`config.mk`:
```
export PLATFORM = ihp-sg13g2
export DESIGN_NAME = vpifo_task_dispatch
export DESIGN_NICKNAME = d
export VERILOG_FILES = /design/src/rtl/vpifo_task_dispatch.sv
export SDC_FILE = /design/constraint.sdc
export NUM_CORES = 1
export LEC_CHECK = 0
export BUFFER_PORTS_ARGS = -buffer_cell sg13g2_buf_2
export CELL_PAD_IN_SITES_DETAIL_PLACEMENT = 0
export CELL_PAD_IN_SITES_GLOBAL_PLACEMENT = 1
export CORE_ASPECT_RATIO = 1.75
export CORE_MARGIN = 18
export CORE_UTILIZATION = 35
export DETAILED_ROUTE_END_ITERATION = 7
export PLACE_DENSITY_LB_ADDON = 0.08
export SLEW_MARGIN = 20
export SYNTH_ARGS = -nofsm -noshare
export SYNTH_HDL_FRONTEND = slang
export SYNTH_SLANG_ARGS = --single-unit
```
`constraint.sdc`:
```
create_clock -name i_clk -period 3.9 [get_ports i_clk]
set_input_delay 0 -clock i_clk [delete_from_list [all_inputs] [get_ports i_clk]]
set_output_delay 0 -clock i_clk [all_outputs]
set_load 0.03 [all_outputs]
```
`src/rtl/vpifo_task_dispatch.sv`:
```
// Task dispatcher for the virtualised SRAM PIFO ring: per-channel task FIFOs feeding root RPU
// slots (tree_id % LEVEL) with per-slot round-robin, per-tree issue gap and slot back-pressure.
module vpifo_task_dispatch #(
    parameter int unsigned PTW        = 16,
    parameter int unsigned MTW        = 0,
    parameter int unsigned LEVEL      = 4,
    parameter int unsigned TREE_NUM   = 4,
    parameter int unsigned NUM_CH     = 4,
    parameter int unsigned FIFO_DEPTH = 8,
    parameter int unsigned MIN_GAP    = 2,
    localparam int unsigned DW        = PTW + MTW,
    localparam int unsigned TB        = $clog2(TREE_NUM),
    localparam int unsigned FW        = $clog2(FIFO_DEPTH)
) (
    input  logic                     i_clk,
    input  logic                     i_rst,
    input  logic [NUM_CH-1:0]        i_task_valid,
    input  logic [NUM_CH-1:0]        i_task_push,
    input  logic [NUM_CH-1:0]        i_task_pop,
    input  logic [NUM_CH*TB-1:0]     i_task_tree_id,
    input  logic [NUM_CH*DW-1:0]     i_task_data,
    output logic [NUM_CH-1:0]        o_task_ready,
    output logic [NUM_CH*(FW+1)-1:0] o_fifo_count,
    input  logic [LEVEL-1:0]         i_slot_busy,
    output logic [LEVEL-1:0]         o_rpu_push,
    output logic [LEVEL-1:0]         o_rpu_pop,
    output logic [LEVEL*TB-1:0]      o_rpu_tree_id,
    output logic [LEVEL*DW-1:0]      o_rpu_push_data,
    output logic [15:0]              o_drop_cnt
);
    localparam int unsigned CW = (NUM_CH > 1) ? $clog2(NUM_CH) : 1;
    localparam int unsigned SW = $clog2(LEVEL);
    localparam int unsigned GW = (MIN_GAP > 1) ? $clog2(MIN_GAP) : 1;

    typedef struct packed {
        logic          push;
        logic          pop;
        logic [TB-1:0] tree;
        logic [DW-1:0] data;
    } entry_t;

    entry_t              head    [NUM_CH];
    logic [SW-1:0]       slot_of [NUM_CH];
    logic [NUM_CH-1:0]   nonempty;
    logic [NUM_CH-1:0]   wr_en;
    logic [NUM_CH-1:0]   drop;
    logic [NUM_CH-1:0]   elig;
    logic [NUM_CH-1:0]   rd_en;
    logic [TREE_NUM-1:0] cool_zero;
    logic [TREE_NUM-1:0] cool_set;
    logic [CW-1:0]       rr_ptr  [LEVEL];
    logic [LEVEL-1:0]    gnt_vld;
    logic [CW-1:0]       gnt_ch  [LEVEL];
    logic [CW-1:0]       arb_idx;
    logic [15:0]         drop_q;
    logic [15:0]         drop_d;

    for (genvar c = 0; c < NUM_CH; c++) begin : g_ch
        entry_t        mem_q [FIFO_DEPTH];
        logic [FW-1:0] wr_ptr_q;
        logic [FW-1:0] rd_ptr_q;
        logic [FW:0]   count_q;

        assign head[c]         = mem_q[rd_ptr_q];
        assign slot_of[c]      = SW'(32'(head[c].tree) % LEVEL);
        assign nonempty[c]     = (count_q != '0);
        assign o_task_ready[c] = (count_q != (FW+1)'(FIFO_DEPTH));
        assign wr_en[c]        = i_task_valid[c] & o_task_ready[c]
                               & (i_task_push[c] | i_task_pop[c]);
        assign drop[c]         = i_task_valid[c] & o_task_ready[c]
                               & ~(i_task_push[c] | i_task_pop[c]);
        assign elig[c]         = nonempty[c] & cool_zero[head[c].tree]
                               & ~i_slot_busy[slot_of[c]];
        assign o_fifo_count[c*(FW+1) +: FW+1] = count_q;

        // Storage is not reset; the pointers alone define which entries are live.
        always_ff @(posedge i_clk) begin
            if (wr_en[c]) begin
                mem_q[wr_ptr_q] <= '{push: i_task_push[c],
                                     pop:  i_task_pop[c],
                                     tree: i_task_tree_id[c*TB +: TB],
                                     data: i_task_data[c*DW +: DW]};
            end
        end

        always_ff @(posedge i_clk) begin
            if (i_rst) begin
                wr_ptr_q <= '0;
                rd_ptr_q <= '0;
                count_q  <= '0;
            end else begin
                if (wr_en[c]) wr_ptr_q <= wr_ptr_q + FW'(1);
                if (rd_en[c]) rd_ptr_q <= rd_ptr_q + FW'(1);
                count_q <= count_q + (FW+1)'(wr_en[c]) - (FW+1)'(rd_en[c]);
            end
        end
    end

    for (genvar t = 0; t < TREE_NUM; t++) begin : g_tree
        logic [GW-1:0] cool_q;

        assign cool_zero[t] = (cool_q == '0);

        always_ff @(posedge i_clk) begin
            if (i_rst) begin
                cool_q <= '0;
            end else if (cool_set[t]) begin
                cool_q <= GW'(MIN_GAP - 1);
            end else if (!cool_zero[t]) begin
                cool_q <= cool_q - GW'(1);
            end
        end
    end

    // Each head maps to exactly one slot, so per-slot searches never grant a channel twice.
    always_comb begin
        gnt_vld  = '0;
        rd_en    = '0;
        cool_set = '0;
        arb_idx  = '0;
        for (int s = 0; s < LEVEL; s++) begin
            gnt_ch[s] = '0;
            for (int k = 0; k < NUM_CH; k++) begin
                arb_idx = CW'((32'(rr_ptr[s]) + 32'(k)) % NUM_CH);
                if (!gnt_vld[s] && elig[arb_idx] && (slot_of[arb_idx] == SW'(s))) begin
                    gnt_vld[s] = 1'b1;
                    gnt_ch[s]  = arb_idx;
                end
            end
            if (gnt_vld[s]) begin
                rd_en[gnt_ch[s]]               = 1'b1;
                cool_set[head[gnt_ch[s]].tree] = 1'b1;
            end
        end
    end

    for (genvar s = 0; s < LEVEL; s++) begin : g_slot
        entry_t        gnt_e;
        logic [CW-1:0] rr_q;
        logic          push_q;
        logic          pop_q;
        logic [TB-1:0] tree_q;
        logic [DW-1:0] data_q;

        assign gnt_e                       = head[gnt_ch[s]];
        assign rr_ptr[s]                   = rr_q;
        assign o_rpu_push[s]               = push_q;
        assign o_rpu_pop[s]                = pop_q;
        assign o_rpu_tree_id[s*TB +: TB]   = tree_q;
        assign o_rpu_push_data[s*DW +: DW] = data_q;

        always_ff @(posedge i_clk) begin
            if (i_rst) begin
                rr_q   <= '0;
                push_q <= 1'b0;
                pop_q  <= 1'b0;
                tree_q <= '0;
                data_q <= '0;
            end else begin
                push_q <= gnt_vld[s] & gnt_e.push;
                pop_q  <= gnt_vld[s] & gnt_e.pop;
                tree_q <= gnt_vld[s] ? gnt_e.tree : '0;
                data_q <= (gnt_vld[s] && gnt_e.push) ? gnt_e.data : '1;
                if (gnt_vld[s]) rr_q <= CW'((32'(gnt_ch[s]) + 32'd1) % NUM_CH);
            end
        end
    end

    always_comb begin
        drop_d = drop_q;
        for (int c = 0; c < NUM_CH; c++) begin
            if (drop[c] && (drop_d != 16'hFFFF)) drop_d = drop_d + 16'd1;
        end
    end

    always_ff @(posedge i_clk) begin
        if (i_rst) drop_q <= '0;
        else       drop_q <= drop_d;
    end

    assign o_drop_cnt = drop_q;

endmodule

```
`ihp-sg13g2_excerpts/config.mk`:
```
# From ihp-sg13g2/config.mk (excerpt)
# A value set with ?= is a default, which the design's own settings replace.
export DONT_USE_CELLS += \
sg13g2_lgcp_1 \
sg13g2_sighold \
sg13g2_slgcp_1 \
sg13g2_dfrbp_2
export MIN_ROUTING_LAYER    ?= Metal2
export MAX_ROUTING_LAYER    ?= Metal5
```
`ihp-sg13g2_excerpts/tech.lef`:
```
# From ihp-sg13g2/lef/sg13g2_tech.lef (excerpt)
LAYER Metal2
  TYPE ROUTING ;
  DIRECTION VERTICAL ;
  PITCH 0.48 ;
  WIDTH 0.20 ;
END Metal2
LAYER Metal3
  TYPE ROUTING ;
  DIRECTION HORIZONTAL ;
  PITCH 0.42 ;
  WIDTH 0.20 ;
END Metal3
LAYER Metal4
  TYPE ROUTING ;
  DIRECTION VERTICAL ;
  PITCH 0.48 ;
  WIDTH 0.20 ;
END Metal4
LAYER Metal5
  TYPE ROUTING ;
  DIRECTION HORIZONTAL ;
  PITCH 0.42 ;
  WIDTH 0.20 ;
END Metal5
# From ihp-sg13g2/lef/sg13g2_stdcell.lef (excerpt)
SITE CoreSite
  CLASS CORE ;
  SIZE 0.48 BY 3.78 ;
END CoreSite
```
`ihp-sg13g2_excerpts/setRC.tcl`:
```
# From ihp-sg13g2/setRC.tcl (excerpt)
# kohm/um and pF/um, for estimates until the routed wires are extracted.
set_layer_rc -layer Metal2 -resistance 2.53519E-03 -capacitance 1.69121E-04
set_layer_rc -layer Metal3 -resistance 1.54329E-03 -capacitance 1.82832E-04
set_layer_rc -layer Metal4 -resistance 6.31424E-04 -capacitance 1.66454E-04
set_layer_rc -layer Metal5 -resistance 6.84051E-04 -capacitance 8.57431E-05
set_wire_rc -signal -resistance 2.07259E-03 -capacitance 1.73072E-04
set_wire_rc -clock -resistance 2.48603E-03 -capacitance 1.44812E-04
```
`ihp-sg13g2_excerpts/cells.lib`:
```
/* Excerpt of the cell library that the flow read, with its values unchanged. Cells: for some kinds
   of gate, the type with the most instances after synthesis of run 1. It also covers part of the
   worst setup path after layout of run 1. Some of that path's arcs have their delay table, with
   only the index points near the path's slews and loads. Where several tables fit an arc's edges,
   the slowest sets its delay; tables that set no delay on this path are left out. The other tables
   are samples, cut to their first index points. Everything else is left out. */
/* ihp-sg13g2/lib/sg13g2_stdcell_typ_1p20V_25C.lib */
library (sg13g2_stdcell_typ_1p20V_25C) {
  delay_model : table_lookup;
  capacitive_load_unit (1,pf);
  leakage_power_unit : "1pW";
  time_unit : "1ns";
  voltage_unit : "1V";
  input_threshold_pct_fall : 50;
  input_threshold_pct_rise : 50;
  nom_temperature : 25;
  nom_voltage : 1.2;
  output_threshold_pct_fall : 50;
  output_threshold_pct_rise : 50;
  slew_lower_threshold_pct_fall : 20;
  slew_lower_threshold_pct_rise : 20;
  slew_upper_threshold_pct_fall : 80;
  slew_upper_threshold_pct_rise : 80;
  operating_conditions (sg13g2_stdcell_typ_1p20V_25C) {
    process : 1;
    temperature : 25;
    voltage : 1.2;
  }
  lu_table_template (TIMING_DELAY_7x7ds1) {
    variable_1 : input_net_transition;
    variable_2 : total_output_net_capacitance;
  }
  power_lut_template (passive_POWER_7x1ds1) {
    variable_1 : input_transition_time;
  }
  cell (sg13g2_a221oi_1) {
    area : 14.5152;
    pin (Y) {
      direction : "output";
      function : "!((A1*A2)+(B1*B2)+C1)";
      max_capacitance : 0.3;
      timing () {
        related_pin : "B2";
        timing_sense : negative_unate;
        timing_type : combinational;
        when : "(A1 * !A2 * B1 * !C1)";
        cell_rise (TIMING_DELAY_7x7ds1) {
          index_1 ("0.0186, 0.0966");
          index_2 ("0.001, 0.0234");
          values ( \
            "0.107336, 0.3069", \
            "0.136267, 0.33759" \
          );
        }
      }
    }
    pin (A1) {
      direction : "input";
      capacitance : 0.00296655;
    }
    pin (A2) {
      direction : "input";
      capacitance : 0.00300247;
    }
    pin (B1) {
      direction : "input";
      capacitance : 0.00292453;
    }
    pin (B2) {
      direction : "input";
      capacitance : 0.00302059;
    }
    pin (C1) {
      direction : "input";
      capacitance : 0.0028559;
    }
  }
  cell (sg13g2_and4_1) {
    area : 14.5152;
    pin (X) {
      direction : "output";
      function : "(A*B*C*D)";
      max_capacitance : 0.3;
      timing () {
        related_pin : "B";
        timing_sense : positive_unate;
        timing_type : combinational;
        cell_rise (TIMING_DELAY_7x7ds1) {
          index_1 ("0.0966, 0.174");
          index_2 ("0.0234, 0.039, 0.0648");
          values ( \
            "0.240545, 0.285983, 0.35858", \
            "0.26552, 0.311143, 0.383898" \
          );
        }
      }
    }
    pin (A) {
      direction : "input";
      capacitance : 0.00236977;
    }
    pin (B) {
      direction : "input";
      capacitance : 0.00249579;
    }
    pin (C) {
      direction : "input";
      capacitance : 0.00249119;
    }
    pin (D) {
      direction : "input";
      capacitance : 0.00249915;
    }
  }
  cell (sg13g2_buf_1) {
    area : 7.2576;
    cell_leakage_power : 110.317;
    pin (X) {
      direction : "output";
      function : "A";
      max_capacitance : 0.3;
    }
    pin (A) {
      direction : "input";
      capacitance : 0.00226339;
    }
  }
  cell (sg13g2_dfrbpq_1) {
    area : 48.9888;
    cell_leakage_power : 510.516;
    pin (Q) {
      direction : "output";
      function : "IQ";
      max_capacitance : 0.3;
      timing () {
        related_pin : "CLK";
        timing_sense : non_unate;
        timing_type : rising_edge;
        cell_rise (TIMING_DELAY_7x7ds1) {
          index_1 ("0.0186, 0.0966");
          index_2 ("0.001, 0.0234, 0.039");
          values ( \
            "0.156312, 0.221556, 0.264872", \
            "0.193883, 0.259702, 0.303134" \
          );
        }
      }
    }
    pin (CLK) {
      direction : "input";
      capacitance : 0.00276968;
      internal_power () {
        rise_power (passive_POWER_7x1ds1) {
          index_1 ("0.0186, 0.0966");
          values ( \
            "0.0110468, 0.0106605" \
          );
        }
      }
    }
    pin (D) {
      direction : "input";
      capacitance : 0.00141962;
    }
    pin (RESET_B) {
      direction : "input";
      capacitance : 0.00508666;
    }
    ff (IQ,IQN) {
      clear : "RESET_B'";
      clocked_on : "CLK";
      next_state : "D";
    }
  }
  cell (sg13g2_mux2_1) {
    area : 18.144;
    cell_leakage_power : 246.339;
    pin (X) {
      direction : "output";
      function : "(!S*A0)+(S*A1)";
      max_capacitance : 0.3;
    }
    pin (A0) {
      direction : "input";
      capacitance : 0.00278055;
    }
    pin (A1) {
      direction : "input";
      capacitance : 0.00288461;
    }
    pin (S) {
      direction : "input";
      capacitance : 0.00505031;
    }
  }
  cell (sg13g2_nand2_1) {
    area : 7.2576;
    pin (Y) {
      direction : "output";
      function : "!(A*B)";
      max_capacitance : 0.3;
      timing () {
        related_pin : "B";
        timing_sense : negative_unate;
        timing_type : combinational;
        cell_fall (TIMING_DELAY_7x7ds1) {
          index_1 ("0.0966, 0.174, 0.3294");
          index_2 ("0.001, 0.0234, 0.039");
          values ( \
            "0.0596944, 0.16506, 0.229528", \
            "0.0739712, 0.196359, 0.264002", \
            "0.0923331, 0.247586, 0.323694" \
          );
        }
      }
    }
    pin (A) {
      direction : "input";
      capacitance : 0.00288593;
    }
    pin (B) {
      direction : "input";
      capacitance : 0.00297812;
    }
  }
  cell (sg13g2_nor2_1) {
    area : 7.2576;
    cell_leakage_power : 82.9235;
    pin (Y) {
      direction : "output";
      function : "!(A+B)";
      max_capacitance : 0.3;
    }
    pin (A) {
      direction : "input";
      capacitance : 0.00304068;
    }
    pin (B) {
      direction : "input";
      capacitance : 0.00291906;
    }
  }
  cell (sg13g2_o21ai_1) {
    area : 9.072;
    pin (Y) {
      direction : "output";
      function : "!((A1+A2)*B1)";
      max_capacitance : 0.3;
      timing () {
        related_pin : "A1";
        timing_sense : negative_unate;
        timing_type : combinational;
        cell_rise (TIMING_DELAY_7x7ds1) {
          index_1 ("0.0186, 0.0966");
          index_2 ("0.001, 0.0234, 0.039");
          values ( \
            "0.0668415, 0.223627, 0.330984", \
            "0.0953483, 0.256032, 0.363672" \
          );
        }
      }
    }
    pin (A1) {
      direction : "input";
      capacitance : 0.00337155;
    }
    pin (A2) {
      direction : "input";
      capacitance : 0.0033406;
    }
    pin (B1) {
      direction : "input";
      capacitance : 0.00320963;
    }
  }
}
```
The excerpt's cells in the synthesized netlist of run 1
{"cell_type": "dfrbpq_1", "n": 800, "total_area_um2": 39191.0}
{"cell_type": "mux2_1", "n": 731, "total_area_um2": 13263.3}
{"cell_type": "buf_1", "n": 303, "total_area_um2": 2199.1}
{"cell_type": "nor2_1", "n": 117, "total_area_um2": 849.1}
{"cell_type": "nand2_1", "n": 83, "total_area_um2": 602.4}
{"cell_type": "o21ai_1", "n": 38, "total_area_um2": 344.7}
{"cell_type": "and4_1", "n": 13, "total_area_um2": 188.7}
{"cell_type": "a221oi_1", "n": 10, "total_area_um2": 145.2}
{"cell_type": "other types (32)", "n": 842, "total_area_um2": 15294.8}
{"cell_type": "all cells", "n": 2937, "total_area_um2": 72078.3}

Worst setup path after layout of run 1, arc by arc
Extracted parasitics: loads include the wires, and delays are computed at the effective capacitance, not at the whole load.
{"block": "layout_launch", "kind": "register -> register", "launch_clk_at_ns": 0.3811}
{"cell_type": "dfrbpq_1", "pins": "CLK to Q", "edges": "rise to rise", "input_wire_delay_ns": 0.0000, "in_slew_ns": 0.0293, "fanout": 6, "load_pF": 0.0291, "arc_delay_ns": 0.2424}
{"cell_type": "and4_1", "pins": "B to X", "edges": "rise to rise", "input_wire_delay_ns": 0.0005, "in_slew_ns": 0.1237, "fanout": 5, "load_pF": 0.0317, "arc_delay_ns": 0.2730}
{"cell_type": "nand2_1", "pins": "B to Y", "edges": "rise to fall", "input_wire_delay_ns": 0.0011, "in_slew_ns": 0.1455, "fanout": 1, "load_pF": 0.0071, "arc_delay_ns": 0.1001}
{"cell_type": "nor4_2", "pins": "A to Y", "edges": "fall to rise", "input_wire_delay_ns": 0.0000, "in_slew_ns": 0.0636, "fanout": 3, "load_pF": 0.0171, "arc_delay_ns": 0.2228}
{"cell_type": "buf_1", "pins": "A to X", "edges": "rise to rise", "input_wire_delay_ns": 0.0001, "in_slew_ns": 0.2010, "fanout": 8, "load_pF": 0.0347, "arc_delay_ns": 0.2076}
{"cell_type": "mux2_1", "pins": "S to X", "edges": "rise to fall", "input_wire_delay_ns": 0.0004, "in_slew_ns": 0.1476, "fanout": 4, "load_pF": 0.0221, "arc_delay_ns": 0.2480}
{"cell_type": "and3_1", "pins": "A to X", "edges": "fall to fall", "input_wire_delay_ns": 0.0002, "in_slew_ns": 0.0938, "fanout": 6, "load_pF": 0.0264, "arc_delay_ns": 0.1589}
{"cell_type": "o21ai_1", "pins": "A1 to Y", "edges": "fall to rise", "input_wire_delay_ns": 0.0003, "in_slew_ns": 0.0897, "fanout": 4, "load_pF": 0.0173, "arc_delay_ns": 0.2093}
{"cell_type": "nand4_1", "pins": "A to Y", "edges": "rise to fall", "input_wire_delay_ns": 0.0002, "in_slew_ns": 0.2061, "fanout": 5, "load_pF": 0.0244, "arc_delay_ns": 0.3227}
{"cell_type": "nor3_2", "pins": "C to Y", "edges": "fall to rise", "input_wire_delay_ns": 0.0003, "in_slew_ns": 0.3022, "fanout": 6, "load_pF": 0.0257, "arc_delay_ns": 0.2413}
{"cell_type": "mux2_2", "pins": "S to X", "edges": "rise to rise", "input_wire_delay_ns": 0.0002, "in_slew_ns": 0.2235, "fanout": 2, "load_pF": 0.0118, "arc_delay_ns": 0.1843}
{"cell_type": "and3_2", "pins": "C to X", "edges": "rise to rise", "input_wire_delay_ns": 0.0002, "in_slew_ns": 0.0470, "fanout": 5, "load_pF": 0.0228, "arc_delay_ns": 0.1781}
{"cell_type": "and4_1", "pins": "C to X", "edges": "rise to rise", "input_wire_delay_ns": 0.0004, "in_slew_ns": 0.0759, "fanout": 7, "load_pF": 0.0464, "arc_delay_ns": 0.3053}
{"cell_type": "nor2_2", "pins": "B to Y", "edges": "rise to fall", "input_wire_delay_ns": 0.0014, "in_slew_ns": 0.2012, "fanout": 3, "load_pF": 0.0174, "arc_delay_ns": 0.1009}
{"cell_type": "a221oi_1", "pins": "B2 to Y", "edges": "fall to rise", "input_wire_delay_ns": 0.0002, "in_slew_ns": 0.0953, "fanout": 1, "load_pF": 0.0066, "arc_delay_ns": 0.1857}
{"cell_type": "mux2_1", "pins": "S to X", "edges": "rise to fall", "input_wire_delay_ns": 0.0001, "in_slew_ns": 0.1522, "fanout": 1, "load_pF": 0.0036, "arc_delay_ns": 0.1948}
{"block": "layout_path_end", "arrival_time_ns": 3.7618, "t_required_ns": 4.1647, "setup_slack_ns": 0.4029}

==> impl_metrics.yaml, run 1 <==
floorplan:
  initial_core_util_pct: 35.2
  die_h_um: 636
  std_cell_rows: 158
  core_mm2: 0.205
  dieArea_mm2: 0.241
  tap_cells: 0
  ios: 206
  chipWidth_um: 379
place:
  placed_cell_area_mm2: 0.0782
  dp_hpwl_um: 127000
  gp_congestion: 0.482
  place_ws_ns: 0.422
  port_buffers: 205
synth:
  synth_cell_types: 40
  postSynthAreaPerCell_um2: 24.5
  ys.flop_type: "dfrbpq_1"
  synth_area_mm2: 0.0721
  synth-seq-cells: 800
  synth_area_leaders: "dfrbpq_1, mux2_1, mux4_1, buf_1, a21oi_1"
  ys_warn_count: 1
  synth_common_cells: "dfrbpq_1, mux2_1, buf_1"
  yosys.area.top_type_share_pct: 54.4
  synth_cells: 2937
  yosysSeqAreaShare_pct: 54.4
  yosysMostFrequentCell: "dfrbpq_1"
  synth_area_leader_cell: "dfrbpq_1"
grt:
  grt_max_degree: 17
  grt_use_total_pct: 8.62
  grt_antenna_before_repair: 1
  first_global_vias: 26900
  grt_first_pass_wirelength_um: 232000
  grt_overflow_total: 0
drt:
  wl_per_cell_um: 40.1
  metal2_length_um: 89300
  vias: 24500
  drc: 0
  drt_first_pass_iters: 5
  drt-total-wl_um: 161000
  metal4_wirelength_um: 2470
  route.metal3.wl_um: 69500
  via_per_inst: 6.10
  drtIter0Drc: 1077
  final_antenna_net_count: 0
sta:
  drv_fanout: 1
  finalMaxSlewViolations: 0
  layout_worst_path_cycle_share_pct: 89.7
  min_period_ns: 3.50
  finalClockSkew_ns: 0.0261
  fin_setup_tns_ns: 0
  hold_viol: 0
  worst_slew_pin_slew_ns: 0.820
  rsz0062_at_grt: "false"
  maxSlewHeadroom_pct: 67.3
  max_freq_mhz: 286
  finalWorstSetupSlack_ns: 0.403
  setup_viol: 0
worst_setup_path:
  end_kind: "flip-flop"
  cp_slowest_cell: "nand4_1"
  arrival_ns: 3.76
  crit_fanout: 8
  path_cells: "and4_1 > nand2_1 > nor4_2 > buf_1 > mux2_1 > and3_1 > o21ai_1 > nand4_1 > nor3_2 > mux2_2 > and3_2 > and4_1 > nor2_2 > a221oi_1 > mux2_1"
  critPathLaunchType: "flip-flop"
  crit_type: "flip-flop to flip-flop"
  slowest_delay_ns: 0.32
  critPathRequiredTime_ns: 4.16
clock_tree:
  cts_made_buffers: 117
  ctsLongestPathBuffers: 3
  cts_tree: "built"
  clkTransAtPathRegs_ns: 0.03
  insertion_delay_ns: 0.38
  clock-sinks: 800
  h-tree-depth: 4
  cts_resized: 0
  cts-root-buf: "buf_16"
layout:
  fin_util_pct: 41.8
  syn2layout_area_growth_pct: 18.6
  drive_gt1_share_pct: 9.18
  fillCellCount: 12000
  nets: 4101
  final_area_mm2: 0.0855
pwr:
  p_leak_uw: 7.99
  combinationalPowerShare_pct: 24.2
  sw_frac_of_total_pct: 23.7
  clock_power_share_pct: 25.8
  power.density_mw_per_mm2: 332
  p_switching_uw: 6740
  p_total_uw: 28400
  p_int_uw: 21600
  seqPwrFrac_pct: 49.9
  vdd_drop_max_mv: 4.50
run_status:
  violations: "fanout limit"
  status: "complete, but fails checks"
hold_path:
  hp-class: "input port to flip-flop"
job:
  cap_violations: 0
## state kept, by name (all words and copies together), names as in the netlist, named ones only
register,flops
g_slot.push_q,4
g_slot.tree_q,8
g_ch.mem_q,640
o_drop_cnt,16
g_slot.data_q,64
g_tree.cool_q,4
g_slot.pop_q,4
g_ch.rd_ptr_q,12
g_ch.wr_ptr_q,12
g_ch.count_q,16
g_slot.rr_q,8
## area by class of cell
class | count | area (um^2) | area share, %
sequential | 800 | 39200 | 45.9
multi-input combinational | 1678 | 29200 | 34.1
clock buffer | 129 | 5850 | 6.85
tie | 804 | 5840 | 6.83
timing repair buffer | 521 | 4950 | 5.79
inverter | 89 | 484 | 0.567
antenna | 2 | 10.9 | 0.0127
## stage by stage
step	hold slack [ns]	instances
5_1_grt	0.0210	4022
3_5_place_dp	0.256	3808
2_1_floorplan	0.212	3739
6_report	0.0806	4023
4_1_cts	0.0194	4021
3_3_place_gp	0.251	3808
## power groups by stage
stage / clock network [uW] / logic [uW] / registers, uW
2_1_floorplan: 0 / 4650 / 14200
3_3_place_gp: 0 / 6910 / 14200
3_5_place_dp: 0 / 6950 / 14300
4_1_cts: 7440 / 7060 / 14200
5_1_grt: 7740 / 7600 / 14300
6_report: 7330 / 6870 / 14200
## routing by layer
layer / vias to the layer above / track usage [%] / part of all wire, %
Metal2: 11500 / 21.6 / 55
Metal3: 289 / 13.5 / 43
Metal1: 12800 / - / -
Metal5: - / 0 / 0.0031
Metal4: 2 / 0.0772 / 1.5
## worst paths after layout
| path | start | endpoint | slack, ns | depth (start not counted) |
|---|---|---|---|---|
| hold reg to reg | g_ch[0].mem_q[1][15]$_DFFE_PP_ | g_ch[0].mem_q[1][15]$_DFFE_PP_ | 0.31 | 1 |
| hold / removal | i_task_pop[3] | g_ch[3].mem_q[4][18]$_DFFE_PP_ | 0.08 | 3 |
| setup / recovery | o_drop_cnt[3]$_SDFF_PP0_ | o_drop_cnt[1]$_SDFF_PP0_ | 0.40 | 15 |
| setup reg to reg | o_drop_cnt[3]$_SDFF_PP0_ | o_drop_cnt[1]$_SDFF_PP0_ | 0.40 | 15 |
## layout by cell type, fill, tap and decap left out, drive strengths merged, types with 10 or more instances in the layout
master and count:
dfrbpq 800, tiehi 800, mux2 734, buf 566, mux4 232, nor2 119
a21oi 106, inv 89, dlygate4sd3 84, nand2 83, nand3 44, and2 43
nor3 43, o21ai 38, xnor2 35, nor2b 25, nor4 23, nand4 21
xor2 19, and3 17, a21o 16, a22oi 15, and4 13, nand3b 11
or2 11, nand2b 10, a221oi 10
## worst max-delay path, delay by kind of cell (launching register included)
kind | cells | cell delay (ns)
muxes | 3 | 0.62
buffers and inverters | 1 | 0.21
and+or+nand+nor | 9 | 1.90
AOI/OAI and AO/OA | 2 | 0.40
DFF | 1 | 0.24
## repair_timing
item / CTS / global route
setup buffers: 0 / 0
hold buffers: 84 / 0
endpoints found under the hold margin: 634 / 0
## cells by family (layout without fill, tap and decap cells)
group,after synthesis,after routing,synth area share (%)
buffers and inverters,457,739,5.16
xor gates and xnor gates,54,54,1.09
and+or+nand+nor,473,473,6.06
other,2,806,0.0201
muxes,966,966,30.7
DFF,800,800,54.4
AOI/OAI and AO/OA,185,185,2.56
Note: power is estimated with default switching activity, not from simulation.
==> run 2, diff against run 1 <==
--- a/config.mk
+++ b/config.mk
@@ -5,6 +5,7 @@
 export SDC_FILE = /design/constraint.sdc
 export NUM_CORES = 1
 export LEC_CHECK = 0
+export ABC_AREA = 1
 export BUFFER_PORTS_ARGS = -buffer_cell sg13g2_buf_2
 export CELL_PAD_IN_SITES_DETAIL_PLACEMENT = 0
 export CELL_PAD_IN_SITES_GLOBAL_PLACEMENT = 1
==> impl_metrics.yaml, run 2 <==
run_status:
  status: "complete, but fails checks"
  violations: "fanout limit"
floorplan:
  tap_cells: 0
  initial_core_util_pct: 35.3
  die_h_um: 637
  dieArea_mm2: 0.242
  ios: 206
  chipWidth_um: 379
  std_cell_rows: 158
  core_mm2: 0.205
sta:
  worst_slew_pin_slew_ns: 0.563
  maxSlewHeadroom_pct: 77.5
  layout_worst_path_cycle_share_pct: 98.8
  max_freq_mhz: 260
  setup_viol: 0
  finalClockSkew_ns: 0.0234
  finalMaxSlewViolations: 0
  min_period_ns: 3.85
  whs_ns: 0.0940
  rsz0062_at_grt: "true"
  hold_viol: 0
  drv_fanout: 1
clock_tree:
  clock-sinks: 800
  insertion_delay_ns: 0.38
  ctsLongestPathBuffers: 3
  cts-root-buf: "buf_16"
  cts_tree: "built"
  clkTransAtPathRegs_ns: 0.03
  h-tree-depth: 4
  cts_made_buffers: 117
synth:
  ys.flop_type: "dfrbpq_1"
  synth-seq-cells: 800
  synth_area_leaders: "dfrbpq_1, o21ai_1, nand2_1, a21oi_1, buf_1"
  synth_area_mm2: 0.0722
  yosys.area.top_type_share_pct: 54.3
  yosysMostFrequentCell: "o21ai_1"
  synth_comb_area_leader: "compound AO/OA/AOI/OAI gates"
  synth_common_cells: "o21ai_1, dfrbpq_1, nand2_1"
  ys_warn_count: 1
  synth_compound_area_share_pct: 20.9
  synth_xor_area_share_pct: 0.744
  yosysSeqAreaShare_pct: 54.3
  postSynthAreaPerCell_um2: 15.5
  synthMuxAreaShare_pct: 1.86
  synth_area_leader_cell: "dfrbpq_1"
  synth_cells: 4674
  synth_cell_types: 35
  yosys.area_share.simple_pct: 15.1
place:
  dp_hpwl_um: 142000
  dpl.cell_count: 5756
  placed_cell_area_mm2: 0.0802
  port_buffers: 205
  gp_congestion: 0.504
worst_setup_path:
  r2r_start: "g_ch[0].count_q[0]$_SDFF_PP0_"
  path_depth: 40
  timing.reg2reg.worst_path_depth: 39
  r2r_slack_ns: 0.12
  crit_family: "simple AND/OR/NAND/NOR gates"
  critPathLaunchType: "input port"
  regToRegEndpoint: "o_drop_cnt[13]$_SDFF_PP0_"
  path_common_cell: "buf_1"
  crit_type: "input port to flip-flop"
  cp_slowest_cell: "dlygate4sd3_1"
  cp_num_buf_inv: 19
  slowest_delay_ns: 0.40
  crit_fanout: 4
  critPathRequiredTime_ns: 4.17
  end_kind: "flip-flop"
  arrival_ns: 4.12
hold_path:
  hold_depth: 6
  min-delay-start: "i_task_valid[2]"
  holdPathEnd: "g_ch[2].wr_ptr_q[0]$_SDFFE_PP0P_"
  hp-class: "input port to flip-flop"
layout:
  final-instance-count-excl-fill: 6039
  top_register: "g_ch.mem_q"
  top_regs: "g_ch.mem_q (640), g_slot.data_q (64)"
  multi_input_area_mm2: 0.0280
  largest_reg_flops: 640
  final_area_mm2: 0.0881
  nets: 6117
  final_cell_mix: "o21ai_1, tiehi, dfrbpq_1"
  regArea_mm2: 0.0392
  drive_gt1_share_pct: 7.16
  final_common_cell: "o21ai_1"
  syn2layout_area_growth_pct: 22.0
  fillCellCount: 12800
grt:
  metal2_usage_pct: 24.4
  grt_antenna_before_repair: 0
  grt_max_degree: 17
  grt_use_total_pct: 9.44
  top_usage_layer: "Metal2"
  grt_first_pass_wirelength_um: 259000
  first_global_vias: 34200
  use_metal4_pct: 0.235
  grt_overflow_total: 0
  use_metal3_pct: 14.1
pwr:
  vdd_drop_max_mv: 8.56
  power.density_mw_per_mm2: 369
  p_total_uw: 32500
  p_leak_uw: 7.68
drt:
  drtIter0Drc: 1888
  metal2_length_um: 102000
  wl_per_cell_um: 29.7
  via_per_inst: 5.73
  drt_first_pass_iters: 5
  metal4_wirelength_um: 5190
  vias: 34600
  route.metal3.wl_um: 72600
  final_antenna_net_count: 0
  drt-total-wl_um: 179000
  drc: 0
job:
  cap_violations: 0
-- run 2: changes by cell type in the layout (fill, tap and decap cells not counted), sizes merged, moves of 62 or more --
cell,change
a21oi,+184
a221oi,+62
buf,+288
inv,+300
mux2,-660
mux4,-232
nand2,+724
nor2,+208
nor2b,+64
o21ai,+1102
-- run 2: cells by family after synthesis --
logic type / Yosys count
DFF: 800
other: 2
buffers and inverters: 767
xor gates and xnor gates: 37
AOI/OAI and AO/OA: 1591
muxes: 74
and+or+nand+nor: 1403
-- run 2: routing by layer --
layer / part of all wire (%) / vias up
Metal5: 0.028 / -
Metal1: - / 18100
Metal4: 2.9 / 6
Metal2: 57 / 15900
Metal3: 40 / 596
-- run 2: metrics by stage --
| stage | worst slack (ns) | util [%] | TNS, ns |
|---|---|---|---|
| after global routing | -0.0820 | 43.0 | -0.197 |
| after floorplan | 0.549 | - | 0 |
| final | 0.0484 | 43.1 | 0 |
| after global placement | 0.111 | 39.2 | 0 |
| after detailed placement | 0.0832 | 39.2 | 0 |
| after CTS | 0.0920 | 42.7 | 0 |
-- run 2: layout make-up --
cell class | instances | share of cell area (%)
tie cells | 804 | 6.62
clock buffers | 129 | 6.64
repair buffers | 810 | 8.03
multi-input cells | 3105 | 31.8
flip-flops and latches | 800 | 44.5
inverters | 389 | 2.44
diodes | 2 | 0.0124
-- run 2: worst min-delay path: stages --
cell and delay (ns):
buf_2 0.06, and2_1 0.12, nand2_1 0.06, inv_1 0.08
nor2_1 0.07, nor3_1 0.04
-- run 2: worst max path at each step --
stage                                       start                         to
floorplan           g_ch[0].count_q[1]$_SDFF_PP0_   o_drop_cnt[4]$_SDFF_PP0_
global placement                    i_task_pop[0]   o_drop_cnt[8]$_SDFF_PP0_
detailed placement                  i_task_pop[0]   o_drop_cnt[9]$_SDFF_PP0_
CTS                 g_ch[0].count_q[0]$_SDFF_PP0_   o_drop_cnt[8]$_SDFF_PP0_
global route        g_ch[0].count_q[0]$_SDFF_PP0_  o_drop_cnt[14]$_SDFF_PP0_
finish                             i_task_push[0]  o_drop_cnt[13]$_SDFF_PP0_
-- run 2: timing repair --
item                       CTS  global route
hold buffers                83             2
gates resized for setup      0            36
hold endpoints to repair   623             2
setup endpoints to repair    0            90
setup buffers                0            68
-- run 2: power breakdown --
group          switching (uW)  internal (uW)
sequential                721          14000
clock                    2570           4800
combinational            6890           3520
total                   10200          22300
==> run 3, diff against run 2 <==
--- a/config.mk
+++ b/config.mk
@@ -6,13 +6,13 @@
 export NUM_CORES = 1
 export LEC_CHECK = 0
 export ABC_AREA = 1
-export BUFFER_PORTS_ARGS = -buffer_cell sg13g2_buf_2
 export CELL_PAD_IN_SITES_DETAIL_PLACEMENT = 0
 export CELL_PAD_IN_SITES_GLOBAL_PLACEMENT = 1
 export CORE_ASPECT_RATIO = 1.75
 export CORE_MARGIN = 18
-export CORE_UTILIZATION = 35
+export CORE_UTILIZATION = 54
 export DETAILED_ROUTE_END_ITERATION = 7
+export DONT_BUFFER_PORTS = 1
 export PLACE_DENSITY_LB_ADDON = 0.08
 export SLEW_MARGIN = 20
 export SYNTH_ARGS = -nofsm -noshare
==> constraint.sdc (replaced) <==
create_clock -name i_clk -period 4.7 [get_ports i_clk]
set_input_delay 0 -clock i_clk [delete_from_list [all_inputs] [get_ports i_clk]]
set_output_delay 0 -clock i_clk [all_outputs]
set_load 0.03 [all_outputs]
==> impl_metrics.yaml, run 3 (synthesis results as in run 2) <==
place:
  port_buffers: 0
  gp_congestion: 0.521
  dp_hpwl_um: 123000
hold_path:
  hp-class: "input port to flip-flop"
  hold_depth: 3
worst_setup_path:
  crit_fanout: 6
  path_common_cell: "nand3_1"
  r2r_slack_ns: 0.50
  cp_slowest_cell: "nand4_1"
  critPathRequiredTime_ns: 4.94
  slowest_delay_ns: 0.33
  critPathLaunchType: "flip-flop"
  end_kind: "flip-flop"
  arrival_ns: 4.44
  crit_type: "flip-flop to flip-flop"
  timing.reg2reg.worst_path_depth: 29
drt:
  drt_first_pass_iters: 5
  via_per_inst: 6.00
  drc: 0
  drtIter0Drc: 2246
  vias: 34300
  drt-total-wl_um: 159000
  final_antenna_net_count: 0
  wl_per_cell_um: 27.9
floorplan:
  std_cell_rows: 127
  tap_cells: 0
  chipWidth_um: 312
  ios: 206
  initial_core_util_pct: 54.5
  die_h_um: 520
  dieArea_mm2: 0.162
  core_mm2: 0.132
clock_tree:
  clkTransAtPathRegs_ns: 0.03
  clock-sinks: 800
  ctsLongestPathBuffers: 3
  cts_setup_buffers: 0
  cts-root-buf: "buf_16"
  cts_resized: 0
  h-tree-depth: 4
  insertion_delay_ns: 0.36
  cts_made_buffers: 117
  holdBufCountCts: 86
  cts_tree: "built"
layout:
  final_cell_mix: "o21ai_1, dfrbpq_1, tiehi"
  n_antenna_cell: 0
  fin_util_pct: 64.3
  nets: 5794
  top_regs: "g_ch.mem_q (640), g_slot.data_q (64)"
  top_register: "g_ch.mem_q"
  final_common_cell: "o21ai_1"
  syn2layout_area_growth_pct: 18.0
  largest_reg_flops: 640
  drive_gt1_share_pct: 3.26
sta:
  fin_setup_tns_ns: 0
  drv_fanout: 1
  setup_viol: 0
  worst_slew_pin_slew_ns: 0.682
  finalMaxSlewViolations: 0
  min_period_ns: 4.20
  maxSlewHeadroom_pct: 72.8
  whs_ns: 0.0794
  hold_viol: 0
  layout_worst_path_cycle_share_pct: 89.4
  finalClockSkew_ns: 0.0195
  max_freq_mhz: 238
  rsz0062_at_grt: "false"
job:
  cap_violations: 0
run_status:
  status: "complete, but fails checks"
  violations: "fanout limit"
grt:
  grt_use_total_pct: 12.3
  grt_antenna_before_repair: 1
  grt_first_pass_wirelength_um: 235000
  grt_overflow_total: 0
  grt_max_degree: 107
  first_global_vias: 32400
pwr:
  p_leak_uw: 3.39
  vdd_drop_max_mv: 13.4
  p_total_uw: 26400
  power.density_mw_per_mm2: 309
run 3: cell count changes in the layout (fill, tap and decap cells not counted), sizes merged:
cell | previous run | this run
dlygate4sd3 | 85 | 86
antennanp | 2 | 0
buf | 854 | 530
run 3: stage by stage:
stage	worst slack [ns]	std cells	instance area [um^2]
2_1_floorplan	1.35	5476	78100
3_3_place_gp	0.596	5480	77900
3_5_place_dp	0.543	5480	77900
4_1_cts	0.454	5695	85100
5_1_grt	0.106	5714	85200
6_report	0.498	5714	85200
run 3: final cells by class:
| class | instances | area [um^2] |
|---|---|---|
| Clock buffer | 129 | 5850 |
| Fill cell | 6859 | 47300 |
| Inverter | 389 | 2150 |
| Multi-Input combinational cell | 3105 | 27900 |
| Sequential cell | 800 | 39200 |
| Tie cell | 804 | 5840 |
| Timing Repair Buffer | 487 | 4310 |
run 3: critical path: cells and delay by family (launching register included):
family,cells,cell delay (ns)
buf+inv,2,0.25
flops,1,0.32
simple gates,26,3.29
xor+xnor,1,0.20
run 3: path summary, 6_finish.rpt:
path	startpoint	endpoint
max reg2reg	g_ch[0].count_q[1]$_SDFF_PP0_	o_drop_cnt[8]$_SDFF_PP0_
min reg2reg	g_ch[2].rd_ptr_q[2]$_SDFFE_PP0P_	g_ch[2].rd_ptr_q[2]$_SDFFE_PP0P_
min	i_task_push[3]	o_drop_cnt[3]$_SDFF_PP0_
max	g_ch[0].count_q[1]$_SDFF_PP0_	o_drop_cnt[8]$_SDFF_PP0_
run 3: power by group:
group | switching [uW] | internal, uW | total, uW
clock network | 2050 | 3980 | 6030
logic | 5170 | 2610 | 7770
registers | 947 | 11600 | 12600
run 3: layer usage:
layer	GRT usage, %	vias to the layer above	part of all wire (%)	wire length (um)
Metal1	-	17400	-	-
Metal2	32.8	15800	55	87600
Metal3	17.8	1014	40	64400
Metal4	0.282	15	4.5	7140
Metal5	0	-	0.068	108
